==> src/rtl/uart_rx_pkg.sv <==
// Shared types and constants for the UART RX frame controller.
// The optional parity path is selected with the UART_RX_PARITY_EN macro.
package uart_rx_pkg;

    typedef enum logic [2:0] {
        ST_IDLE   = 3'd0,
        ST_START  = 3'd1,
        ST_DATA   = 3'd2,
        ST_PARITY = 3'd3,
        ST_STOP   = 3'd4,
        ST_DONE   = 3'd5
    } uart_rx_state_t;

    localparam logic [5:0] PRESCALE_X8  = 6'd8;
    localparam logic [5:0] PRESCALE_X16 = 6'd16;
    localparam logic [5:0] PRESCALE_X32 = 6'd32;

    // Bit index DATA_WIDTH+2 (the stop bit) must fit the 4-bit bit counter.
    localparam int DATA_WIDTH_MIN = 5;
    localparam int DATA_WIDTH_MAX = 13;

    function automatic bit data_width_ok(input int dw);
        return (dw >= DATA_WIDTH_MIN) && (dw <= DATA_WIDTH_MAX);
    endfunction

    function automatic bit prescale_ok(input logic [5:0] p);
        return (p == PRESCALE_X8) || (p == PRESCALE_X16) || (p == PRESCALE_X32);
    endfunction

endpackage

==> src/rtl/uart_rx_strobe_dec.sv <==
// Bit-position comparators and per-state check/shift strobe decode.
// The three majority samples sit at Prescale/2-1..Prescale/2+1, so chk_pt is the edge after them.
module uart_rx_strobe_dec
    import uart_rx_pkg::*;
(
    input  uart_rx_state_t state_i,
    input  logic [5:0]     prescale_i,
    input  logic [5:0]     edge_cnt_i,
    output logic           bit_end_o,
    output logic           chk_pt_o,
    output logic           strt_chk_en_o,
    output logic           deser_en_o,
    output logic           par_chk_en_o,
    output logic           stp_chk_en_o
);

    assign bit_end_o = (edge_cnt_i == (prescale_i - 6'd1));
    assign chk_pt_o  = (edge_cnt_i == ((prescale_i >> 1) + 6'd2));

    assign strt_chk_en_o = chk_pt_o && (state_i == ST_START);
    assign deser_en_o    = chk_pt_o && (state_i == ST_DATA);
    assign par_chk_en_o  = chk_pt_o && (state_i == ST_PARITY);
    assign stp_chk_en_o  = chk_pt_o && (state_i == ST_STOP);

endmodule

==> src/rtl/uart_rx_ctrl.sv <==
// UART RX frame controller: start detect, counter sequencing, strobes, frame status.
// Parity support (PARITY state, par_chk_en, par_error) exists only with UART_RX_PARITY_EN defined.
module uart_rx_ctrl
    import uart_rx_pkg::*;
#(
    parameter int DATA_WIDTH = 8
) (
    input  logic       CLK,
    input  logic       RST,
    input  logic       RX_IN,
    input  logic       PAR_EN,
    input  logic [5:0] Prescale,
    input  logic [3:0] bit_cnt,
    input  logic [5:0] edge_cnt,
    input  logic       strt_glitch,
    input  logic       par_err,
    input  logic       stp_err,
    output logic       edge_bit_en,
    output logic       dat_samp_en,
    output logic       deser_en,
    output logic       strt_chk_en,
    output logic       par_chk_en,
    output logic       stp_chk_en,
    output logic       data_valid,
    output logic       par_error,
    output logic       stop_error,
    output logic       busy
);

    if (!data_width_ok(DATA_WIDTH)) begin : g_dw_check
        $error("uart_rx_ctrl: DATA_WIDTH %0d out of range", DATA_WIDTH);
    end

    uart_rx_state_t state_q, state_d;
    logic bit_end, chk_pt, par_chk_dec, last_data, par_on, stop_done;
    logic data_valid_q, data_valid_d;
    logic stop_error_q, stop_error_d;
    logic par_flag;

    uart_rx_strobe_dec u_strobe_dec (
        .state_i       (state_q),
        .prescale_i    (Prescale),
        .edge_cnt_i    (edge_cnt),
        .bit_end_o     (bit_end),
        .chk_pt_o      (chk_pt),
        .strt_chk_en_o (strt_chk_en),
        .deser_en_o    (deser_en),
        .par_chk_en_o  (par_chk_dec),
        .stp_chk_en_o  (stp_chk_en)
    );

    assign last_data = (bit_cnt == 4'(DATA_WIDTH));
    assign stop_done = stp_chk_en;

`ifdef UART_RX_PARITY_EN
    logic par_sticky_q, par_sticky_d;
    logic par_error_q, par_error_d;

    assign par_on     = PAR_EN;
    assign par_chk_en = par_chk_dec;
    assign par_flag   = par_sticky_q;
    assign par_error  = par_error_q;

    // Sticky flag starts clean at every START entry, including DONE->START.
    always_comb begin
        par_sticky_d = par_sticky_q;
        if (state_d == ST_START && state_q != ST_START)
            par_sticky_d = 1'b0;
        else if (par_chk_en && par_err)
            par_sticky_d = 1'b1;
        par_error_d = stop_done ? par_sticky_q : par_error_q;
    end

    always_ff @(posedge CLK or posedge RST) begin
        if (RST) begin
            par_sticky_q <= 1'b0;
            par_error_q  <= 1'b0;
        end else begin
            par_sticky_q <= par_sticky_d;
            par_error_q  <= par_error_d;
        end
    end
`else
    logic unused_par;
    assign unused_par = ^{PAR_EN, par_err, par_chk_dec};
    assign par_on     = 1'b0;
    assign par_chk_en = 1'b0;
    assign par_flag   = 1'b0;
    assign par_error  = 1'b0;
`endif

    always_comb begin
        state_d = state_q;
        unique case (state_q)
            ST_IDLE:   if (!RX_IN) state_d = ST_START;
            ST_START: begin
                if (chk_pt && strt_glitch) state_d = ST_IDLE;
                else if (bit_end)          state_d = ST_DATA;
            end
            ST_DATA:   if (bit_end && last_data) state_d = par_on ? ST_PARITY : ST_STOP;
            ST_PARITY: if (bit_end) state_d = ST_STOP;
            ST_STOP:   if (chk_pt)  state_d = ST_DONE;
            ST_DONE:   state_d = RX_IN ? ST_IDLE : ST_START;
            default:   state_d = ST_IDLE;
        endcase
    end

    always_comb begin
        data_valid_d = stop_done && !(par_flag || stp_err);
        stop_error_d = stop_done ? stp_err : stop_error_q;
    end

    always_ff @(posedge CLK or posedge RST) begin
        if (RST) begin
            state_q      <= ST_IDLE;
            data_valid_q <= 1'b0;
            stop_error_q <= 1'b0;
        end else begin
            state_q      <= state_d;
            data_valid_q <= data_valid_d;
            stop_error_q <= stop_error_d;
        end
    end

    assign edge_bit_en = (state_q == ST_START) || (state_q == ST_DATA) ||
                         (state_q == ST_PARITY) || (state_q == ST_STOP);
    assign dat_samp_en = edge_bit_en;
    assign busy        = (state_q != ST_IDLE);
    assign data_valid  = data_valid_q;
    assign stop_error  = stop_error_q;

endmodule

==> config.mk <==
export PLATFORM = asap7
export DESIGN_NAME = uart_rx_ctrl
export DESIGN_NICKNAME = d
export VERILOG_FILES = /design/src/rtl/uart_rx_pkg.sv /design/src/rtl/uart_rx_strobe_dec.sv /design/src/rtl/uart_rx_ctrl.sv
export SDC_FILE = /design/constraint.sdc
export NUM_CORES = 1
export LEC_CHECK = 0
export BUFFER_PORTS_ARGS = -buffer_cell BUFx2_ASAP7_75t_R
export CORE_UTILIZATION = 45
export CORNER = TC
export CTS_CLUSTER_DIAMETER = 8
export CTS_CLUSTER_SIZE = 14
export DETAILED_ROUTE_END_ITERATION = 10
export GPL_ROUTABILITY_DRIVEN = 0
export GPL_TIMING_DRIVEN = 0
export PLACE_DENSITY = 0.85
export SYNTH_ARGS = -nofsm -noshare
export SYNTH_HDL_FRONTEND = slang
export SYNTH_SLANG_ARGS = --single-unit
==> constraint.sdc <==
# times in ps, capacitances in fF
create_clock -name CLK -period 315 [get_ports CLK]
set_input_delay 15.75 -clock CLK [delete_from_list [all_inputs] [get_ports CLK]]
set_output_delay 15.75 -clock CLK [all_outputs]
set_load 1 [all_outputs]
### Yosys cells after proc, flatten, opt, wreduce, memory -nomap -nowiden

Index checks and enable logic that the tools add are counted.

| storage, ports and cells | value |
|---|---|
| word-level logic and storage cells | 39 |
| bits in registers | 5 |
| bits of input ports | 23 |

| operators by class | value |
|---|---|
| equality and inequality tests | 13 |
| reductions and logical operators | 13 |
| mux-type cells | 8 |
| add/sub/neg operators | 2 |

Operators with widths:

| kind | number |
|---|---|
| $mux W3 | 6 |
| $pmux W3 S6 | 1 |
| $eq A6 B6 Y1 | 2 |
| $ne A2 B2 Y1 const B | 4 |
| $add A5 B2 Y6 const B | 1 |
| $eq A3 B2 Y1 const B | 2 |
| $eq A3 B3 Y1 const B | 2 |
| $logic_and A1 B1 Y1 | 6 |
| $sub A6 B1 Y6 const B | 1 |
| $reduce_and A5 Y1 | 1 |
| $eq A4 B4 Y1 const B | 1 |
| $eq A3 B1 Y1 const B | 1 |
| $logic_not A3 Y1 | 1 |
| $logic_or A1 B1 Y1 | 3 |
| $ne A3 B3 Y1 const B | 1 |
| $reduce_bool A3 Y1 | 1 |
| $logic_not A1 Y1 | 1 |
| $mux W1 | 1 |

### Depth between registers and ports, before layout

Gate-level depths: netlist of the first run.

| depth | value |
|---|---|
| depth in word-level cells | 5 |
| depth in mapped cells | 7 |
| gate-level depth less buffers | 6 |

### Cells and area by module

A second synthesis of the first run with hierarchy kept.

| second synthesis, totals | value |
|---|---|
| cell total of the unflattened synthesis | 89 |
| area total of the unflattened synthesis | 9.914 um^2 |

By module, submodules not included:

| module | instances | cells an instance | sequential area each (um^2) | area an instance (um^2) |
|---|---|---|---|---|
| uart_rx_ctrl | 1 | 43 | 1.895 | 5.059 |
| uart_rx_strobe_dec | 1 | 46 | 0.000 | 4.855 |

### Worst setup path after synthesis of the first run

OpenSTA, ideal clock, no wires.

| path | value |
|---|---|
| path type | input -> register |
| start point | input port Prescale[2] |
| end point | register state_q[1] |
| path slack | 72.2 ps |
| arrival time | 234.1 ps |
| library setup time | 8.7 ps |
| path buffers | 1 |
| stages on the path | 7 |
| cell sequence | BUFx6f OR5x1 XNOR2x1 OR3x1 OA211x2 OR4x1 AO32x1 |

| between the ends | value |
|---|---|
| longest elaborated chain between the ends | 5 |

RTL lines:

| element | line | RTL |
|---|---|---|
| from (decl) | uart_rx_ctrl.sv:12 | `input logic [5:0] Prescale,` |
| $sub A6 B1 Y6 or $add A5 B2 Y6 (tied branches) | uart_rx_strobe_dec.sv:17, uart_rx_strobe_dec.sv:18 |  |
| $eq A6 B6 Y1, on equally long branches | uart_rx_strobe_dec.sv:17, uart_rx_strobe_dec.sv:18 |  |
| $logic_and A1 B1 Y1, on equally long branches | uart_rx_ctrl.sv:100, uart_rx_ctrl.sv:97 |  |
| $ne A2 B2 Y1 (no line), or another cell as far along | -- |  |
| $reduce_and A5 Y1 (no line) or $pmux W3 S6 (tied branches) | -- |  |
| to (signal assigned) | uart_rx_ctrl.sv:119 | `state_q <= state_d;` |
| to (decl) | uart_rx_ctrl.sv:34 | `uart_rx_state_t state_q, state_d;` |

Parallel ways exist; a longest one is shown, timed or not.
A chain may end at the register's enable or synchronous reset.

### Worst setup path after layout of the first run

| path | value |
|---|---|
| start point | register state_q[2] |
| end point | output port edge_bit_en |

| between the ends | value |
|---|---|
| longest elaborated chain between the ends | 4 |

RTL lines:

| element | line | RTL |
|---|---|---|
| $eq A3 B1 Y1 or $eq A3 B2 Y1 (tied branches) | uart_rx_ctrl.sv:125 | `assign edge_bit_en = (state_q == ST_START) \|\| (state_q == ST_DATA) \|\|` |
| $logic_or A1 B1 Y1 (2 in series) | uart_rx_ctrl.sv:125 |  |
| $logic_or A1 B1 Y1 (*) | uart_rx_ctrl.sv:126 | `(state_q == ST_PARITY) \|\| (state_q == ST_STOP);` |
| to (decl) | uart_rx_ctrl.sv:18 | `output logic edge_bit_en,` |

Mark *: on every way between the ends. The rest lies on a longest branch, timed or not.

==> metrics.cfg, run 1 <==
[critical_path]
arrival_ps = 228
cp_slowest_cell = DFFASRHQNx1
r2r-end = state_q[1]
path_max_fanout = 6
r2r-start = state_q[2]
critPathCaptureType = output port
reg2reg_slack_ps = 75
cpLargestDelayFamily = flip-flops
path_buf_inv = 3
critPathMostFrequentCell = BUFx2
path_cells = INVx1 > XNOR2x2 > BUFx2 > BUFx2
r2r_cells = 5
cp-start-kind = flop
crit_type = flop to output port
crit_required_ps = 299
cp.depth = 4
max_stage_delay_ps = 75

[synth]
synthTopCellsByArea = DFFASRHQNx1, XNOR2x2, XOR2x2
synth_top_area_cell = DFFASRHQNx1
postSynthAreaPerCell_um2 = 0.116
yosys_warnings = 1
ys_ff_latch = 5
synth_top_area_share = 0.182
syn_inst = 90
netlist-cell-type-count = 30
synthFlopType = DFFASRHQNx1
async_flop_share = 1.00
syn_area_um2 = 10.4
synth.yosys.seq_area_share = 0.182

[clock_tree]
clock_latency_ps = 35
clk_pin_slew_ps = 12
cts_buffers = 3
clkSinkCount = 5
cts_tree = done
htree_num_levels = 1
cts_buffer_depth = 2
clockRootBuffer = BUFx2

[detailed_routing]
drt-m2-wl_um = 59
drc = 0
first_pass_iters = 2
final_antenna_net_count = 0
via_per_inst = 5.44
drt_iter0_drc = 16
m4WireLength_um = 21
totalWireLength_um = 200
routedWlPerCell_um = 1.24
wl_m3_um = 99
vias = 876

[status]
run_status = finished, final reports clean

[floorplanning]
die_y_um = 6.81
die_x_um = 6.81
die_area_um2 = 46.3
rows = 17
start_util = 0.477
fp.coreArea_um2 = 21.8
ioPinCount = 33

[global_route]
grt_max_degree = 9
grt_pass1_wl_um = 342
grt_overflow = 0
grt_pass1_vias = 861
grt_usage = 0.0588

[placement]
dp_hpwl_um = 178
dp.cells = 156
placed_area_um2 = 13.6
io_buffers = 27

[power]
p_int_uw = 74.0
p_sw_uw = 44.9
power_density_mw_per_mm2 = 8530
peakVddDrop_mv = 4.44
sequentialPowerShare = 0.213
swShare = 0.378
leakagePower_nw = 10.7
pwr-share-clk = 0.169
comb_power_share = 0.619

[cells_and_area]
final_cell_mix = BUFx2, INVx1, AND2x2, XNOR2x2
fin_util = 0.639
drive_above_1_share = 0.512
fill_cells = 116
num_antenna_cells = 0
syn2layout_area_growth_pct = 34.1
final_common_cell = BUFx2
stdcell_area_um2 = 13.9
finalNonFillerCells = 161
fin_nets = 151

[timing]
fin_skew_ps = 1.20
rsz0062_at_grt = false
fmax_mhz = 4110
slew_headroom = 0.837
finalSetupViolations = 0
slew_violations = 0
post-route-period-util = 0.773
final_hold_viol_count = 0
setup_tns_ps = 0
worst_pin_slew_ps = 52.2
finalCriticalPeriod_ps = 243

[min_path]
hold_class = input port to asynchronous set/reset pin

[run]
cap_violations = 0

timing repair:
action / CTS / global route
endpoints found under the hold margin: 5 / 0
setup buffers: 0 / 0
gates resized for setup: 0 / 0
setup endpoints to repair: 0 / 0
hold buffers: 1 / 0
layer usage:
metal | global-route usage | part of all wire
M3 | 0.126 | 0.50
M4 | 0.0248 | 0.11
M6 | 0 | 0
M2 | 0.102 | 0.30
M7 | 0 | 0
M5 | 0.0341 | 0.090
power by group through the flow:
stage / registers, mW / logic (mW) / clock network (mW)
floorplan: 0.0243 / 0.0564 / 0
global placement: 0.0254 / 0.0720 / 0
detailed placement: 0.0255 / 0.0734 / 0
CTS: 0.0252 / 0.0738 / 0.0204
global route: 0.0258 / 0.0768 / 0.0208
finish: 0.0253 / 0.0736 / 0.0201
Yosys cell counts, drive strengths merged (3+ instances only):
library cell / count
INV: 14
XNOR2: 8
AND2: 7
OR4: 6
XOR2: 6
AND3: 5
DFFASRHQN: 5
OR3: 5
BUF: 4
NAND2: 4
OA21: 4
OR2: 3
cells by family (layout without fill, tap and decap cells):
logic type / Yosys count / after routing / share of synthesized area
AO/OA/AOI/OAI: 15 / 15 / 0.170
XOR/XNOR: 14 / 14 / 0.217
adder cells (fa/ha/maj): 1 / 1 / 0.0126
buffers and inverters: 18 / 50 / 0.0940
flip-flops: 5 / 5 / 0.182
other: 2 / 7 / 0.00842
AND/OR/NAND/NOR: 35 / 35 / 0.316
layout make-up:
cell class,count,area [um^2],area share
Timing Repair Buffer,28,2.04,0.146
Multi-Input combinational cell,65,7.44,0.533
Tap cell,34,0.991,0.0711
Inverter,14,0.612,0.0439
Tie cell,7,0.306,0.0220
Clock buffer,4,0.292,0.0209
Buffer,4,0.365,0.0262
Sequential cell,5,1.90,0.136
sequential cells by signal, indices dropped and copies added (netlist names):
register    flops
stop_error      1
data_valid      1
state_q         3
worst min-delay path, stage by stage:
cell	delay, ps
BUFx2	15
BUFx2	17
INVx1	18
worst max path at each step:
stage                   to  slack (ps)   startpoint
2_1_floorplan   state_q[1]          72  Prescale[2]
3_3_place_gp    state_q[1]          53  Prescale[1]
3_5_place_dp    state_q[1]          50  Prescale[1]
4_1_cts        edge_bit_en          72   state_q[2]
5_1_grt        edge_bit_en          64   state_q[2]
6_report       edge_bit_en          72   state_q[2]
per-stage QoR:
step | hold WS [ps] | total power [mW] | worst slack [ps]
4_1_cts | 2.17 | 0.119 | 71.9
6_report | 3.05 | 0.119 | 71.6
3_3_place_gp | 23.3 | 0.0974 | 52.6
2_1_floorplan | 5.26 | 0.0806 | 72.2
3_5_place_dp | 23.7 | 0.0989 | 50.1
5_1_grt | 3.68 | 0.123 | 63.7
Power figures use the tool's default switching activity.
==> run 2, diff against run 1 <==
clock period = 255 ps   (was 315 ps; I/O delays follow)
==> metrics.cfg, run 2 (synthesis results as in run 1) <==
[detailed_routing]
via_per_inst = 5.33  ; -2.0%
drt-m2-wl_um = 61  ; +3.4%
drc = 0  ; unchanged
m4WireLength_um = 21  ; unchanged
wl_m3_um = 100  ; +1.0%
final_antenna_net_count = 0  ; unchanged
drt_iter0_drc = 12  ; -4
totalWireLength_um = 202  ; +1.0%
vias = 869  ; -0.80%
first_pass_iters = 3  ; +1
routedWlPerCell_um = 1.24  ; -0.24%

[critical_path]
reg2reg_slack_ps = 16  ; -59 ps
r2r-start = state_q[2]
max_stage_delay_ps = 75  ; about the same
r2r_cells = 5  ; unchanged
critPathCaptureType = output port
path_cells = INVx1 > XNOR2x2 > BUFx2 > BUFx2
crit_required_ps = 242  ; -57 ps
arrival_ps = 227  ; about the same
critPathMostFrequentCell = BUFx2
path_max_fanout = 6  ; unchanged
crit_type = flop to output port
cp-start-kind = flop
r2r-end = state_q[1]
cp_slowest_cell = DFFASRHQNx1

[power]
leakagePower_nw = 10.9  ; +1.3%
power_density_mw_per_mm2 = 10500  ; +23%
peakVddDrop_mv = 5.49  ; +24%

[timing]
rsz0062_at_grt = false
fmax_mhz = 4170
fin_skew_ps = 1.22  ; +0.0229 ps
slew_violations = 0  ; unchanged
hold_ws_ps = 11.4  ; +8.35 ps
finalCriticalPeriod_ps = 240
worst_pin_slew_ps = 52.0  ; -0.239 ps
final_hold_viol_count = 0  ; unchanged
finalSetupViolations = 0  ; unchanged
setup_tns_ps = 0  ; unchanged
slew_headroom = 0.837  ; about the same
post-route-period-util = 0.941

[status]
run_status = finished, final reports clean

[global_route]
grt_max_degree = 9  ; unchanged
grt_overflow = 0  ; unchanged
grt_pass1_vias = 873  ; +1.4%
grt_usage = 0.0594  ; +0.000668
grt_pass1_wl_um = 345  ; +0.88%

[clock_tree]
clkSinkCount = 5  ; unchanged
clockRootBuffer = BUFx2
clock_latency_ps = 35  ; about the same
post_cts_resized = 0  ; unchanged
holdBufCountCts = 3  ; +2
cts_buffer_depth = 2  ; unchanged
cts_tree = done
htree_num_levels = 1  ; unchanged
cts_buffers = 3  ; unchanged
clk_pin_slew_ps = 11  ; about the same
post-cts-setup-buffers = 0  ; unchanged

[cells_and_area]
fin_util = 0.646  ; +0.00669
syn2layout_area_growth_pct = 35.5
largest_reg_flops = 3  ; unchanged
fin_nets = 153  ; +1.3%
stdcell_area_um2 = 14.1  ; +1.0%
fill_cells = 115  ; -0.86%
num_antenna_cells = 0  ; unchanged
largest_register = state_q
drive_above_1_share = 0.519  ; +0.00757
final_common_cell = BUFx2
finalNonFillerCells = 163  ; +1.2%
final_cell_mix = BUFx2, INVx1, AND2x2, XNOR2x2

[placement]
dp_hpwl_um = 178  ; unchanged
io_buffers = 27  ; unchanged
placed_area_um2 = 13.6  ; unchanged
dp.cells = 156  ; unchanged

[min_path]
hold_class = input port to flop
holdPathStages = 3
hold_start = strt_glitch
hold_end = state_q[1]

[floorplanning]
die_y_um = 6.81  ; unchanged
die_area_um2 = 46.3  ; unchanged
fp.coreArea_um2 = 21.8  ; unchanged
start_util = 0.477  ; unchanged
ioPinCount = 33  ; unchanged
rows = 17  ; unchanged
die_x_um = 6.81  ; unchanged

[run]
cap_violations = 0  ; unchanged

==> run 2: routing by layer <==
layer / part of all wire / track usage
M7: 0 / 0
M6: 0 / 0
M4: 0.10 / 0.0248
M2: 0.30 / 0.104
M3: 0.50 / 0.127
M5: 0.089 / 0.0341
==> run 2: layout make-up <==
type | count | area [um^2] | area share
inverter | 14 | 0.612 | 0.0435
multi-input combinational | 65 | 7.44 | 0.528
timing repair buffer | 30 | 2.19 | 0.155
tap | 34 | 0.991 | 0.0704
clock buffer | 4 | 0.292 | 0.0207
tie | 7 | 0.306 | 0.0217
buffer | 4 | 0.365 | 0.0259
sequential | 5 | 1.90 | 0.135
==> run 2: metrics by stage <==
step / total power [mW] / setup WS [ps]
floorplan: 0.0996 / 15.2
global placement: 0.120 / -4.43
detailed placement: 0.122 / -6.89
CTS: 0.148 / 14.9
global route: 0.153 / 6.15
finish: 0.147 / 15.0
==> run 2: worst max-delay path by stage <==
stage               slack, ps          end  cells after the start   startpoint
floorplan                  15   state_q[1]                      7  Prescale[2]
global route                6   state_q[1]                      5   state_q[2]
finish                     15  edge_bit_en                      4   state_q[2]
detailed placement         -7   state_q[1]                      7  Prescale[1]
CTS                        15  edge_bit_en                      4   state_q[2]
global placement           -4   state_q[1]                      7  Prescale[1]
==> run 2: power by group <==
group          internal (mW)  leakage (nW)  switching (mW)
Sequential            0.0239         0.769         0.00731
Combinational         0.0522          9.83          0.0393
Clock                 0.0157         0.273         0.00913
==> run 2: worst max-delay path: cells and delay by family, from the launching register on <==
family / cells / cell delay [ps]
xor+xnor: 1 / 44
flops: 1 / 75
buf+inv: 3 / 73
==> run 3, diff against run 2 <==
ABC_AREA = 1   (was default)
CELL_PAD_IN_SITES_DETAIL_PLACEMENT = 0   (was default)
CELL_PAD_IN_SITES_GLOBAL_PLACEMENT = 2   (was default)
CORE_UTILIZATION = 31   (was 45)
PLACE_DENSITY = 0.91   (was 0.85)
==> metrics.cfg, run 3 <==
[clock_tree]
clk_pin_slew_ps = 11  ; about the same
clockRootBuffer = BUFx2
cts_buffer_depth = 2  ; unchanged
cts_tree = done
cts_buffers = 3  ; unchanged
clock_latency_ps = 35  ; about the same
htree_num_levels = 1  ; unchanged
clkSinkCount = 5  ; unchanged

[cells_and_area]
multi_input_area_um2 = 11.3  ; +52%
largest_reg_flops = 3  ; unchanged
fin_util = 0.418  ; -0.227
final_cell_mix = BUFx2, INVx1, NOR2x1
fin_nets = 206  ; +35%
num_antenna_cells = 0  ; unchanged
drive_above_1_share = 0.401  ; -0.118
final_common_cell = BUFx2
fill_cells = 272  ; +140%
largest_register = state_q
syn2layout_area_growth_pct = 30.8
register_area_um2 = 1.90  ; unchanged

[synth]
synth.yosys.seq_area_share = 0.127  ; -0.0554
yosys_warnings = 1  ; unchanged
synthFlopType = DFFASRHQNx1
postSynthAreaPerCell_um2 = 0.107  ; -7.7%
syn_area_um2 = 14.9  ; +44%
netlist-cell-type-count = 25  ; -17%
synth.most_common_cell = INVx1
ys_ff_latch = 5  ; unchanged
synth_common_cells = INVx1, NOR2x1, NAND2x1
syn_inst = 140  ; +56%
synth_top_area_share = 0.127  ; -0.0554
synth_top_area_cell = DFFASRHQNx1
synthTopCellsByArea = DFFASRHQNx1, NOR2x1, AOI21x1
async_flop_share = 1.00  ; unchanged

[critical_path]
arrival_ps = 232  ; +5 ps
max_stage_delay_ps = 74  ; about the same
crit_required_ps = 242  ; about the same
critPathCaptureType = output port
crit_end = edge_bit_en
reg2reg_slack_ps = 12  ; -4 ps
cp_slowest_cell = DFFASRHQNx1
cp-start-kind = flop
r2r-end = state_q[1]
crit_type = flop to output port
r2r_cells = 8  ; +3
r2r-start = state_q[1]
path_max_fanout = 5  ; -1
cp.depth = 6  ; +2
cpLargestDelayFamily = flip-flops
critPathLaunch = state_q[0]
critPathMostFrequentCell = BUFx2
path_cells = AND3x4 > AO21x1 > INVx2 > NAND2x1 > BUFx2 > BUFx2
path_buf_inv = 3  ; unchanged

[timing]
setup_tns_ps = 0  ; unchanged
worst_pin_slew_ps = 50.1  ; -1.91 ps
slew_headroom = 0.843  ; +0.00598
fmax_mhz = 4080  ; -2.1%
fin_skew_ps = 1.81  ; +0.589 ps
finalSetupViolations = 0  ; unchanged
rsz0062_at_grt = false
final_hold_viol_count = 0  ; unchanged
post-route-period-util = 0.961  ; +0.0200
slew_violations = 0  ; unchanged
finalCriticalPeriod_ps = 245  ; +5.11 ps
worst_slack_ps = 9.85  ; -5.11 ps

[detailed_routing]
routedWlPerCell_um = 1.15  ; -7.1%
totalWireLength_um = 267  ; +32%
vias = 1133  ; +30%
drc = 0  ; unchanged
first_pass_iters = 3  ; unchanged
final_antenna_net_count = 0  ; unchanged
drt_iter0_drc = 2  ; -10
via_per_inst = 4.88  ; -8.4%

[floorplanning]
ioPinCount = 33  ; unchanged
die_area_um2 = 79.9  ; +73%
rows = 25  ; +8
fp.coreArea_um2 = 46.7  ; +110%
start_util = 0.320  ; -0.157
die_x_um = 8.94  ; +31%
die_y_um = 8.94  ; +31%

[global_route]
grt_pass1_vias = 1197  ; +37%
grt_overflow = 0  ; unchanged
grt_max_degree = 7  ; -2
grt_usage = 0.0443  ; -0.0152
grt_pass1_wl_um = 463  ; +34%

[placement]
io_buffers = 27  ; unchanged
dp_hpwl_um = 251  ; +41%
dp_worst_setup_slack_ps = -8.89  ; -2.00 ps

[status]
run_status = finished, final reports clean

[min_path]
hold_class = input port to flop
hold_start = stp_err

[run]
cap_violations = 0  ; unchanged

[power]
power_density_mw_per_mm2 = 12400  ; +18%
peakVddDrop_mv = 1.94  ; -65%
leakagePower_nw = 13.6  ; +25%

run 3: cell types whose count changed after synthesis, sizes merged, moves of 5 or more:
cell,change
AND2,-5
AOI21,+10
OAI21,+10
NOR2,+23
NAND2,+16
XNOR2,-5
OR4,-5
INV,+18
run 3: area by class of cell:
type	count	area share
clock buffers	4	0.0149
inverters	32	0.0762
tie cells	7	0.0157
plain buffers	4	0.0149
repair buffers	33	0.126
flip-flops and latches	5	0.0971
multi-input cells	97	0.580
well taps	50	0.0747
run 3: how the worst min path moves through the flow:
stage / endpoint / slack [ps] / cells past startpoint
floorplan: data_valid / 2 / 1
global placement: data_valid / 21 / 2
detailed placement: state_q[2] / 21 / 2
CTS: data_valid / 0.7 / 3
global route: data_valid / 1 / 3
finish: data_valid / 0.9 / 3
run 3: worst reg2reg max path, stage delays in order (launching register included):
cell and delay, ps:
DFFASRHQNx1 74, INVx2 27, OR3x1 27, NOR2x1 17, INVx1 16, OAI21x1 14
AOI21x1 22, AOI21x1 18, NOR2x2 12
run 3: cell families after synthesis:
kind of cell	count (synthesis)	synth area share
simple gates	60	0.431
buf+inv	36	0.116
compound gates	26	0.200
xor+xnor	11	0.120
flops	5	0.127
other cells	2	0.00586
run 3: routing by layer:
layer	vias up	global-route usage	routed length, um
M7	-	0	0
M6	0	0	0
M5	0	0.0214	17
M4	18	0.0152	19
M3	40	0.0974	139
M2	578	0.0804	90
M1	497	-	-
run 3: through the flow:
step / cell area, um^2 / power [mW] / hold WS, ps / std cells
finish: 19.5 / 0.242 / 0.850 / 232
global route: 19.5 / 0.252 / 1.17 / 232
CTS: 19.1 / 0.229 / 0.725 / 228
detailed placement: 18.6 / 0.202 / 20.9 / 222
global placement: 18.6 / 0.199 / 21.0 / 222
floorplan: 15.1 / 0.171 / 2.26 / 145
run 3: repair_timing:
action,CTS,global route
endpoints found under the setup margin,6,3
hold endpoints to repair,5,0
resized for setup,3,2
pin swaps,0,1
setup buffers,0,4
hold buffers,2,0
run 3: report_power, final:
| group | total (mW) | internal [mW] | switching (mW) | leakage (nW) |
|---|---|---|---|---|
| registers | 0.0407 | 0.0315 | 0.00920 | 0.863 |
| clock network | 0.0247 | 0.0157 | 0.00902 | 0.273 |
| logic | 0.177 | 0.0771 | 0.0995 | 12.5 |
